File: config.mk
export PLATFORM = asap7
export DESIGN_NAME = matmult_loader
export DESIGN_NICKNAME = d
export VERILOG_FILES = /design/src/rtl/matmult_pkg.sv /design/src/rtl/matmult_loader_bank.sv /design/src/rtl/matmult_loader.sv
export SDC_FILE = /design/constraint.sdc
export NUM_CORES = 1
export LEC_CHECK = 0
export BUFFER_PORTS_ARGS = -buffer_cell BUFx2_ASAP7_75t_R
export CAP_MARGIN = 20
export CELL_PAD_IN_SITES_DETAIL_PLACEMENT = 1
export CELL_PAD_IN_SITES_GLOBAL_PLACEMENT = 2
export CORE_ASPECT_RATIO = 0.7
export CORE_MARGIN = 2.5
export CORE_UTILIZATION = 44
export CORNER = WC
export CTS_BUF_LIST = BUFx16f_ASAP7_75t_R
export CTS_CLUSTER_DIAMETER = 5
export DETAILED_ROUTE_END_ITERATION = 8
export HOLD_SLACK_MARGIN = 2.0
export PLACE_DENSITY = 0.89
export RECOVER_POWER = 100
export SYNTH_ARGS = -nofsm -noshare
export SYNTH_HDL_FRONTEND = slang
export SYNTH_SLANG_ARGS = --single-unit
File: constraint.sdc
# times in ps, capacitances in fF
create_clock -name clk -period 8090 [get_ports clk]
set_clock_uncertainty 10 [all_clocks]
set_input_delay 404.5 -clock clk [delete_from_list [all_inputs] [get_ports clk]]
set_output_delay 404.5 -clock clk [all_outputs]
set_load 2 [all_outputs]
File: src/rtl/matmult_pkg.sv
// Shared constants and types for the Strassen operand loader.
// Element slot indices follow the fixed serial word order a11..b22.
package matmult_pkg;

  localparam int DEFAULT_WIDTH = 32;
  localparam int HOLD_W        = 8;
  localparam int NUM_ELEMS     = 8;
  localparam int IDX_W         = 3;

  localparam int IDX_A11 = 0;
  localparam int IDX_A12 = 1;
  localparam int IDX_A21 = 2;
  localparam int IDX_A22 = 3;
  localparam int IDX_B11 = 4;
  localparam int IDX_B12 = 5;
  localparam int IDX_B21 = 6;
  localparam int IDX_B22 = 7;

  typedef enum logic {
    ST_FILLING = 1'b0,
    ST_FULL    = 1'b1
  } fill_state_t;

endpackage

File: src/rtl/matmult_loader_bank.sv
// Fill buffer: 8 x WIDTH register file, one indexed write port, all entries read in parallel.
// Written one cycle after the handshake; no backpressure of its own.
module loader_bank
  import matmult_pkg::*;
#(
  parameter int WIDTH = DEFAULT_WIDTH
) (
  input  logic                                clk,
  input  logic                                rst,
  input  logic                                wr_en_i,
  input  logic [IDX_W-1:0]                    wr_idx_i,
  input  logic [WIDTH-1:0]                    wr_data_i,
  output logic [NUM_ELEMS-1:0][WIDTH-1:0]     rd_all_o
);

  logic [NUM_ELEMS-1:0][WIDTH-1:0] slot_q;

  always_ff @(posedge clk or posedge rst) begin
    if (rst) begin
      slot_q <= '0;
    end else if (wr_en_i) begin
      slot_q[wr_idx_i] <= wr_data_i;
    end
  end

  assign rd_all_o = slot_q;

endmodule

File: src/rtl/matmult_loader.sv
// Serial-to-parallel operand loader for the 2x2 Strassen multiplier; 1 cycle from 8th accept to transfer.
// in_ready drops while a complete set waits for the hold window to reach its last cycle.
module matmult_loader
  import matmult_pkg::*;
#(
  parameter int WIDTH       = DEFAULT_WIDTH,
  parameter int HOLD_CYCLES = 4
) (
  input  logic             clk,
  input  logic             rst,
  input  logic [WIDTH-1:0] in_data,
  input  logic             in_valid,
  output logic             in_ready,
  output logic [WIDTH-1:0] a11,
  output logic [WIDTH-1:0] a12,
  output logic [WIDTH-1:0] a21,
  output logic [WIDTH-1:0] a22,
  output logic [WIDTH-1:0] b11,
  output logic [WIDTH-1:0] b12,
  output logic [WIDTH-1:0] b21,
  output logic [WIDTH-1:0] b22,
  output logic             op_valid,
  output logic             start,
  output logic             busy
);

  localparam logic [HOLD_W-1:0] HOLD_LOAD = HOLD_W'(HOLD_CYCLES);
  localparam logic [IDX_W-1:0]  LAST_IDX  = IDX_W'(NUM_ELEMS - 1);

  fill_state_t                     state_q, state_d;
  logic [IDX_W-1:0]                idx_q, idx_d;
  logic [HOLD_W-1:0]               hold_cnt_q, hold_cnt_d;
  logic                            start_q, start_d;
  logic [NUM_ELEMS-1:0][WIDTH-1:0] ops_q, ops_d;
  logic [NUM_ELEMS-1:0][WIDTH-1:0] bank_rd;
  logic                            accept;
  logic                            xfer;

  assign in_ready = (state_q == ST_FILLING);
  assign accept   = in_valid && in_ready;
  // A waiting set may move in on the last hold cycle so op_valid never drops between sets.
  assign xfer     = (state_q == ST_FULL) &&
                    ((hold_cnt_q == '0) || (hold_cnt_q == HOLD_W'(1)));

  loader_bank #(.WIDTH(WIDTH)) u_bank (
    .clk       (clk),
    .rst       (rst),
    .wr_en_i   (accept),
    .wr_idx_i  (idx_q),
    .wr_data_i (in_data),
    .rd_all_o  (bank_rd)
  );

  always_comb begin
    state_d    = state_q;
    idx_d      = idx_q;
    hold_cnt_d = hold_cnt_q;
    ops_d      = ops_q;
    start_d    = 1'b0;

    unique case (state_q)
      ST_FILLING: begin
        if (accept) begin
          idx_d = idx_q + 1'b1;
          if (idx_q == LAST_IDX) begin
            state_d = ST_FULL;
          end
        end
      end
      ST_FULL: begin
        if (xfer) begin
          state_d = ST_FILLING;
        end
      end
      default: state_d = ST_FILLING;
    endcase

    if (xfer) begin
      ops_d      = bank_rd;
      hold_cnt_d = HOLD_LOAD;
      start_d    = 1'b1;
    end else if (hold_cnt_q != '0) begin
      hold_cnt_d = hold_cnt_q - 1'b1;
    end
  end

  always_ff @(posedge clk or posedge rst) begin
    if (rst) begin
      state_q    <= ST_FILLING;
      idx_q      <= '0;
      hold_cnt_q <= '0;
      start_q    <= 1'b0;
      ops_q      <= '0;
    end else begin
      state_q    <= state_d;
      idx_q      <= idx_d;
      hold_cnt_q <= hold_cnt_d;
      start_q    <= start_d;
      ops_q      <= ops_d;
    end
  end

  assign op_valid = (hold_cnt_q != '0);
  assign start    = start_q;
  assign busy     = (idx_q != '0) || (state_q == ST_FULL) || op_valid;

  assign a11 = ops_q[IDX_A11];
  assign a12 = ops_q[IDX_A12];
  assign a21 = ops_q[IDX_A21];
  assign a22 = ops_q[IDX_A22];
  assign b11 = ops_q[IDX_B11];
  assign b12 = ops_q[IDX_B12];
  assign b21 = ops_q[IDX_B21];
  assign b22 = ops_q[IDX_B22];

endmodule

# Yosys cells after proc, flatten, opt, wreduce, memory -nomap -nowiden
# Index checks and enable logic that the tools add are counted.
# word_totals
reg_bits,525
out_inout_bits,260
in_bits,35
wordCells,48
# classes
eq_ne,2
n_bitwise,1
n_reduce_logical,11
add_sub_neg,2
mux,10
magnitude_cmp,2
# op_table
op,n
256-bit bitwise mux,1
32-bit demux with 3-bit select,1
32-bit two-way mux,1
8-bit two-way mux,2
8-bit by 1-bit == test with 1-bit output (second input constant),1
8-bit zero test,1
8-bit nonzero test,1
8-bit by 1-bit subtractor with 8-bit output (second input constant),1
3-bit by 4-bit < comparator with 1-bit output (second input constant),1
1-bit two-way mux,4
3-bit by 1-bit adder with 3-bit output (second input constant),1
3-bit == test (second input constant),1
3-bit by 1-bit greater-or-equal comparator with 1-bit output (second input constant),1
1-bit logical AND,3
1-bit logical OR,3
3-bit nonzero test,1
1-bit one-hot mux with 2 select lines,1
2-bit AND reduction,1
2-bit nonzero test,1
1-bit NOT,1

# Longest topological paths before layout
# Gate-level depths: netlist of the first run.
# depth
word_depth,5
ltp_mapped,7

# By module
# From an unflattened synthesis of the first run, not the netlist that was laid out.
# unflattened
hier_cells,2632
hier_area_um2,372.096
# by_module_without_submodules
mod,cells_each,area_each_um2,instances,seq_area_each_um2
matmult_loader,1483,200.315,1,101.973
loader_bank,1149,171.782,1,97.044

# Worst setup path after synthesis of the first run
# Ideal clock, no wire load.
# synth_timing
path_kind,register to output
from,register hold_cnt_q[5]
to,output op_valid
path_slack_ps,7365.7
required_time_ps,7675.5
stages_incl_launch_ff,5
arrival_ps,309.8
n_path_buf,2
path_cell_list,DFFASRHQNx1 > AND4x1 > BUFx2 > BUFx2 > NAND2x1
# synth_via
elab_chain_cells,1
# synth_rtl
element,line,rtl
from (decl),matmult_loader.sv:32,"logic [HOLD_W-1:0] hold_cnt_q, hold_cnt_d;"
from (signal assigned),matmult_loader.sv:97,hold_cnt_q <= hold_cnt_d;
8-bit nonzero test,matmult_loader.sv:103,assign op_valid = (hold_cnt_q != '0);
to (decl),matmult_loader.sv:22,"output logic op_valid,"
# Every way passes these cells.

==> impl_metrics.yaml, run 1 <==
run_status:
  status: "finished, violations left"
  violations: "max-capacitance violations, max-slew violations"
critical_path:
  slowest_stage: "BUFx2"
  slowest_delay_ps: 312
  r2r-start: "hold_cnt_q[1]"
  cp-start-kind: "input port"
  crit_chain: "BUFx2, INVx1, BUFx2, BUFx2"
  crit_path_frequent_cell: "BUFx2"
  rrSetupSlack_ps: 7105
  crit_arrival_ps: 1463
  critical_path_class: "in -> async"
  path_max_fanout: 87
  rr_worst_depth: 6
  reg2reg_to: "a22[9]"
  cp-end-kind: "async pin"
  worstPathRequired_ps: 8216
global_routing:
  grt_max_degree: 136
  grt_use_total_pct: 10.8
  overflow: 0
  grt_first_pass_wirelength_um: 15400
  first_global_vias: 24000
synthesis:
  syn_area_um2: 360
  synth_area_per_cell_um2: 0.155
  yosys_register_bits: 525
  synth_cell_types: 25
  synth_seq_area_share_pct: 55.4
  synth_warnings: 1
  synth_cells: 2319
route:
  firstDrtPassIters: 4
  antenna_left: 0
  drtIter0Drc: 793
  wl_m4_um: 1620
  drc_errors: 0
  totalWireLength_um: 10600
  vias_per_cell: 8.34
  wl_per_cell_um: 3.25
  wl_m3_um: 4960
  wl_m2_um: 3470
  num_vias: 27100
timing:
  setup-tns-final_ps: 0
  period_needed_ps: 1337
  slew_viol_final: 1305
  rsz0062_at_grt: "false"
  fmax_ghz: 0.748
  period_share_pct: 16.5
  final-hold-violation-count: 0
  setup-violations-final: 0
  slew_headroom_pct: -136
  worstMarginPinSlew_ps: 754
finish:
  finalInstanceArea_um2: 420
  final_nets: 3016
  area_delta_synth_final_pct: 17.0
  n_antenna_cell: 0
  drive_gt1_share_pct: 21.6
hold_path:
  holdCritStartpoint: "u_bank.rd_all_o[26]"
  hp-class: "reg -> reg"
  worstHoldEndpoint: "u_bank.rd_all_o[26]"
  hold-path-cell-count: 1
clocking:
  clkTransAtPathRegs_ps: 16
  cts.sinks: 525
  htreeDepth: 2
  insertion_delay_ps: 119
  cts-root-buf: "BUFx16f"
  cts_buffer_depth: 3
  cts_setup_buffers: 0
  post_cts_resize_count: 0
  cts_hold_buf: 0
  cts_tree: "done"
  cts_made_buffers: 59
run:
  max_cap_viol_count: 3
floorplanning:
  pin_count: 295
  start_util_pct: 44.9
  coreArea_um2: 800
  std_cell_rows: 87
  fp.dieH_um: 28.9
  die_area_mm2: 0.00113
  die_width_um: 39.2
power_and_ir_drop:
  finalPower_w: 0.000325
  vdd_drop_max_uv: 405
  power_density_mw_per_mm2: 773
  p_leak_nw: 3620
place:
  dpl-instance-area_um2: 394
  post-dp-hpwl_um: 6890
  port_buffers: 294
  routabilityCongestion: 0.566
-- layer usage --
metal  vias up  GRT usage, %  share of wire (%)
M1        8992             -                  -
M2       15400          24.5                 33
M3        2299          20.8                 47
M4         404          4.89                 15
M5           6          3.09                4.9
M6           0             0              0.057
M7           -             0                  0
-- through the flow --
stage               hold WS (ps)  setup WS, ps  utilization (%)  std cells
floorplan                   68.3          5095                -       2843
global placement            71.9          7154             49.3       3132
detailed placement          72.6          7139             49.3       3132
CTS                         73.1          7080             52.4       3243
global route                75.7          6704             52.5       3249
finish                      73.4          6753             52.5       3249
-- logic make-up (layout without fill, tap and decap cells) --
family	after synthesis	in the layout	share of synthesized area [%]
AO/OA/AOI/OAI	521	521	16.4
XOR/XNOR	3	3	0.134
buffers and inverters	721	909	11.2
flip-flops	525	525	55.4
other	1	525	0.0122
AND/OR/NAND/NOR	548	548	16.9
-- cell type report --
cell class | count | area, um^2
fillers | 5145 | 380
clock inverters | 51 | 6.09
flip-flops and latches | 525 | 199
well taps | 218 | 6.36
tie cells | 525 | 23.0
multi-input cells | 1072 | 120
repair buffers | 341 | 26.5
clock buffers | 60 | 19.2
inverters | 457 | 20.1
-- synthesized netlist by cell type (all sizes together) --
| cell | count | area (um^2) |
|---|---|---|
| AO31 | 4 | 0.933 |
| NAND2 | 9 | 0.787 |
| OR2 | 1 | 0.0875 |
| TIEHI | 1 | 0.0437 |
| BUF | 264 | 20.2 |
| OR4 | 34 | 3.47 |
| NAND3 | 1 | 0.160 |
| OA211 | 1 | 0.117 |
| OA21 | 160 | 16.3 |
| NOR2 | 3 | 0.262 |
| AO21 | 1 | 0.0875 |
| INV | 457 | 20.0 |
| AND4 | 66 | 6.74 |
| OAI21 | 1 | 0.117 |
| OR5 | 129 | 15.0 |
| OR3 | 3 | 0.262 |
| AND2 | 35 | 3.06 |
| XNOR2 | 3 | 0.481 |
| AND5 | 263 | 30.7 |
| DFFASRHQN | 525 | 199 |
| AOI21 | 354 | 41.3 |
| AND3 | 4 | 0.350 |
-- flip-flops by register name (all words and copies together), names as in the netlist --
| signal | cells |
|---|---|
| a11 | 32 |
| a12 | 32 |
| a21 | 32 |
| a22 | 32 |
| b11 | 32 |
| b12 | 32 |
| b21 | 32 |
| b22 | 32 |
| hold_cnt_q | 8 |
| idx_q | 3 |
| start | 1 |
| state_q | 1 |
| u_bank.rd_all_o | 256 |
-- worst max-delay path by stage --
stage / startpoint / to / slack [ps] / cells past startpoint
floorplan: rst / a11[0] / 5095 / 1
global placement: in_valid / u_bank.rd_all_o[11] / 7154 / 6
detailed placement: in_valid / u_bank.rd_all_o[4] / 7139 / 6
CTS: hold_cnt_q[5] / busy / 7080 / 5
global route: rst / a21[0] / 6704 / 4
finish: rst / u_bank.rd_all_o[42] / 6753 / 4
-- where the power goes --
group / switching (W) / internal [W] / total (W)
sequential: 0.0000238 / 0.000109 / 0.000134
clock: 0.0000292 / 0.0000422 / 0.0000720
combinational: 0.0000713 / 0.0000459 / 0.000119
total: 0.000124 / 0.000197 / 0.000325
-- worst max-delay path, delay by kind of cell --
family	cells	cell delay, ps
buffers and inverters	4	936
-- cell usage in the layout, fill, tap and decap left out, types with 8 or more instances in the layout --
cell type    instances
INVx1              458
INVx2               11
BUFx16f             62
INVx4                8
TIEHIx1            525
INVx3               10
OR5x1              129
OA21x2             160
AND2x2              35
DFFASRHQNx1        525
OR4x1               34
AND4x1              66
BUFx2              327
AND5x1             263
NAND2x1              9
AOI21x1            354
(Power assumes the default switching activity.)
==> inputs of run 2 (changes only) <==
- CORE_UTILIZATION: 44 -> 41
- PLACE_DENSITY: 0.89 -> 0.84
- clock period: 8090 -> 1264 ps (I/O delays scaled with it)
==> run 2 against run 1 <==
The run ends with max-slew violations unresolved. First-iteration DRC count is 20% lower. Critical path depth up 1. Worst setup slack got worse by 6400 ps. Core utilization is 3.2 points lower.
==> impl_metrics.yaml, run 2 (synthesis gave the netlist of run 1 again) <==
clocking:
  cts_setup_buffers: 0
  cts_hold_buf: 2
  insertion_delay_ps: 118
  post_cts_resize_count: 0
  clkTransAtPathRegs_ps: 17
  cts.sinks: 525
  cts_buffer_depth: 3
  cts_made_buffers: 71
  cts-root-buf: "BUFx16f"
  htreeDepth: 3
  cts_tree: "done"
route:
  totalWireLength_um: 10600
  vias_per_cell: 8.17
  drc_errors: 0
  antenna_left: 0
  wl_per_cell_um: 3.24
  firstDrtPassIters: 4
  num_vias: 26800
  drtIter0Drc: 636
place:
  routabilityCongestion: 0.565
  post-dp-hpwl_um: 6990
  port_buffers: 294
critical_path:
  critical_path_class: "reg -> reg"
  cp-startpoint: "hold_cnt_q[1]"
  crit_arrival_ps: 1039
  rr_worst_depth: 5
  cp-start-kind: "flip-flop"
  cp-end-kind: "flip-flop"
  path_max_fanout: 119
  r2r-start: "hold_cnt_q[1]"
  worstPathRequired_ps: 1348
global_routing:
  grt_use_total_pct: 10.3
  overflow: 0
  first_global_vias: 24000
  grt_first_pass_wirelength_um: 15500
  grt_max_degree: 143
timing:
  fmax_ghz: 1.05
  period_needed_ps: 955
  period_share_pct: 75.6
  final-hold-violation-count: 0
  setup-violations-final: 0
  rsz0062_at_grt: "false"
  slew_headroom_pct: -108
  setup-tns-final_ps: 0
  worstMarginPinSlew_ps: 665
  slew_viol_final: 1350
floorplanning:
  fp.dieH_um: 29.8
  die_area_mm2: 0.00120
  std_cell_rows: 91
  pin_count: 295
  coreArea_um2: 868
  die_width_um: 40.4
  start_util_pct: 41.4
finish:
  largest_reg_flops: 256
  drive_gt1_share_pct: 22.2
  final_cell_mix: "DFFASRHQNx1 (525), TIEHIx1 (525), INVx1 (453), AOI21x1 (354), BUFx2 (329)"
  n_antenna_cell: 0
  area_delta_synth_final_pct: 19.0
  final_nets: 3026
power_and_ir_drop:
  power_density_mw_per_mm2: 5000
  p_leak_nw: 3730
  finalPower_w: 0.00214
  vdd_drop_max_uv: 1820
run_status:
  violations: "max-slew violations"
  status: "finished, violations left"
run:
  max_cap_viol_count: 0
hold_path:
  hp-class: "in -> async"
run 2: cell types whose count changed in the layout (fill, tap and decap cells not counted), moves of 2 or more:
| cell | before | now |
|---|---|---|
| CKINVDCx5p33 | 3 | 8 |
| CKINVDCx8 | 0 | 3 |
| BUFx2 | 327 | 329 |
| BUFx5 | 6 | 3 |
| INVx1 | 458 | 453 |
| INVx5 | 6 | 10 |
| INVx3 | 10 | 8 |
| BUFx16f | 62 | 73 |
run 2: metrics by stage:
stage	instance area [um^2]	hold WS (ps)	cells	setup slack, ps	util (%)
floorplan	382	68.3	2843	347	-
global placement	395	72.5	3141	609	45.5
detailed placement	395	72.1	3141	599	45.5
CTS	427	21.4	3273	559	49.3
global route	428	28.8	3276	326	49.3
finish	428	27.2	3276	309	49.3
run 2: worst paths after layout:
path	endpoint	slack, ps
min in group clk	u_bank.rd_all_o[31]	33
max in group asynchronous	a22[21]	510
hold / removal	u_bank.rd_all_o[152]	27
hold reg to reg	u_bank.rd_all_o[14]	72
setup reg to reg	b22[24]	309
setup / recovery	b22[24]	309
run 2: layout make-up:
| cell class | count | area, um^2 |
|---|---|---|
| Inverter | 457 | 20.2 |
| Multi-Input combinational cell | 1072 | 120 |
| Timing Repair Buffer | 339 | 26.1 |
| Clock buffer | 73 | 23.4 |
| Clock inverter | 57 | 9.26 |
| Fill cell | 5379 | 440 |
| Sequential cell | 525 | 199 |
| Tie cell | 525 | 23.0 |
| Tap cell | 228 | 6.65 |
run 2: worst max-delay path, cell delays in order (launching register included):
cell         delay [ps]
DFFASRHQNx1          95
BUFx2               160
BUFx24              108
BUFx2               278
AND5x1              140
AOI21x1              22
run 2: where the power goes:
group,internal [W],switching [W]
Clock,0.000331,0.000212
Sequential,0.000699,0.000153
Combinational,0.000291,0.000450
run 2: routing by layer:
metal | up-vias | routed length (um) | track usage, % | share of wire (%)
M1 | 9019 | - | - | -
M2 | 15300 | 3580 | 22.5 | 34
M3 | 2037 | 5140 | 20.3 | 48
M4 | 393 | 1360 | 4.51 | 13
M5 | 2 | 524 | 3.13 | 4.9
M6 | 0 | 2 | 0 | 0.019
M7 | - | 0 | 0 | 0
==> inputs of run 3 (changes only) <==
- clock period: 1264 -> 920 ps (I/O delays scaled with it)
==> run 3 against run 2 <==
The run still ends with max-slew violations unresolved. Critical path type unchanged. Final cell count about the same. Combinational power up 39%. Core utilization down 0.17 points. Total power up 37%. Global-route usage up 0.099 points.
==> impl_metrics.yaml, run 3 (synthesis gave the netlist of run 1 again) <==
run_status:
  status: "finished, violations left"
  violations: "max-slew violations"
critical_path:
  crit_arrival_ps: 865
  path_max_fanout: 83
  reg2reg_to: "b12[6]"
  critical_path_class: "reg -> reg"
  cp-end-kind: "flip-flop"
  path_depth: 4
  worstPathRequired_ps: 1010
  cpLargestDelayFamily: "buffers and inverters"
  cp-start-kind: "flip-flop"
  rr_worst_depth: 4
  crit_buf_inv: 2
  slowest_delay_ps: 237
  cp-startpoint: "state_q"
  crit_chain: "INVx2, BUFx2, AND5x1, AOI21x1"
  r2r-start: "state_q"
  rrSetupSlack_ps: 145
  slowest_stage: "INVx2"
power_and_ir_drop:
  swShare_pct: 38.1
  power_density_mw_per_mm2: 6860
  p_seq_share_pct: 40.1
  vdd_drop_max_uv: 3080
  combPwrFrac_pct: 35.3
  power_frac_clock_pct: 24.5
  p_leak_nw: 3740
  p_switching_w: 0.00112
  p_int_w: 0.00180
clocking:
  clkTransAtPathRegs_ps: 15
  cts_made_buffers: 70
  cts_setup_buffers: 0
  cts-root-buf: "BUFx16f"
  cts_buffer_depth: 3
  htreeDepth: 3
  cts.sinks: 525
  insertion_delay_ps: 117
  cts_tree: "done"
place:
  post-dp-hpwl_um: 7110
  dp.cells: 3144
  pre_cts_ws_ps: 315
  port_buffers: 294
  routabilityCongestion: 0.562
finish:
  final_cell_mix: "DFFASRHQNx1 (525), TIEHIx1 (525), INVx1 (456), AOI21x1 (354), BUFx2 (325)"
  drive_gt1_share_pct: 22.2
  largest_reg_flops: 256
  area_delta_synth_final_pct: 18.6
  n_antenna_cell: 0
  final_nets: 3032
  instances_no_fill: 3278
route:
  wl_per_cell_um: 3.28
  wl_m4_um: 1420
  vias_per_cell: 8.34
  drtIter0Drc: 787
  firstDrtPassIters: 5
  antenna_left: 0
  totalWireLength_um: 10800
  drc_errors: 0
  wl_m3_um: 5170
  num_vias: 27300
  wl_m2_um: 3630
timing:
  period_share_pct: 84.2
  setup-violations-final: 0
  period_needed_ps: 775
  setup-tns-final_ps: 0
  rsz0062_at_grt: "false"
  final-hold-violation-count: 0
  worstMarginPinSlew_ps: 625
  slew_headroom_pct: -95.3
  setup_ws_ps: 145
  slew_viol_final: 556
  fmax_ghz: 1.29
floorplanning:
  die_area_mm2: 0.00120
  start_util_pct: 41.4
  fp.dieH_um: 29.8
  pin_count: 295
  std_cell_rows: 91
  die_width_um: 40.4
  coreArea_um2: 868
run:
  max_cap_viol_count: 0
global_routing:
  overflow: 0
  grt_use_total_pct: 10.4
  grt_max_degree: 136
  first_global_vias: 24200
  grt_first_pass_wirelength_um: 15700
hold_path:
  worstHoldEndpoint: "u_bank.rd_all_o[159]"
  holdCritStartpoint: "in_data[31]"
  hp-class: "in -> reg"
  hold-path-cell-count: 3
[run 3: how the worst max path moves through the flow]
| stage | end | slack, ps |
|---|---|---|
| 6_report | b12[6] | 145 |
| 5_1_grt | b21[27] | 132 |
| 4_1_cts | busy | 227 |
| 3_5_place_dp | u_bank.rd_all_o[2] | 315 |
| 3_3_place_gp | b22[30] | 319 |
| 2_1_floorplan | a11[0] | 20 |
[run 3: worst reg2reg max path, stage by stage, from the launching register on]
cell and delay, ps:
DFFASRHQNx1 162, INVx2 238, BUFx2 207, AND5x1 119, AOI21x1 22
[run 3: stage by stage]
step                      power (W)  util (%)  hold slack (ps)  cell area, um^2
final                       0.00292      49.1             17.7              426
after global placement      0.00217      45.5             71.9              395
after detailed placement    0.00219      45.5             73.2              395
after floorplan             0.00194         -             68.3              382
after CTS                   0.00291      49.0             5.09              425
after global routing        0.00302      49.1             11.2              426
[run 3: layer usage]
layer	up-vias	part of all wire (%)	track usage, %
M7	-	0	0
M6	0	0.056	0
M5	4	4.8	2.99
M4	411	13	4.59
M3	2201	48	20.4
M2	15700	34	23.0
M1	9027	-	-
[run 3: final cells by class]
class	count	area, um^2
repair buffers	346	27.5
clock buffers	71	22.8
tie cells	525	23.0
well taps	228	6.65
clock inverters	54	7.06
flip-flops and latches	525	199
inverters	457	20.2
fillers	5485	441
multi-input cells	1072	120
[run 3: what timing repair did]
action                                 CTS  global route
hold buffers                             4             0
resized for setup                        0             0
endpoints found under the hold margin   69             0
[run 3: power by group through the flow]
| stage | registers, W | logic, W | clock network, W |
|---|---|---|---|
| 3_3_place_gp | 0.00117 | 0.000998 | 0 |
| 6_report | 0.00117 | 0.00103 | 0.000717 |
| 5_1_grt | 0.00119 | 0.00109 | 0.000741 |
| 4_1_cts | 0.00117 | 0.00102 | 0.000721 |
| 2_1_floorplan | 0.00113 | 0.000807 | 0 |
| 3_5_place_dp | 0.00118 | 0.00101 | 0 |
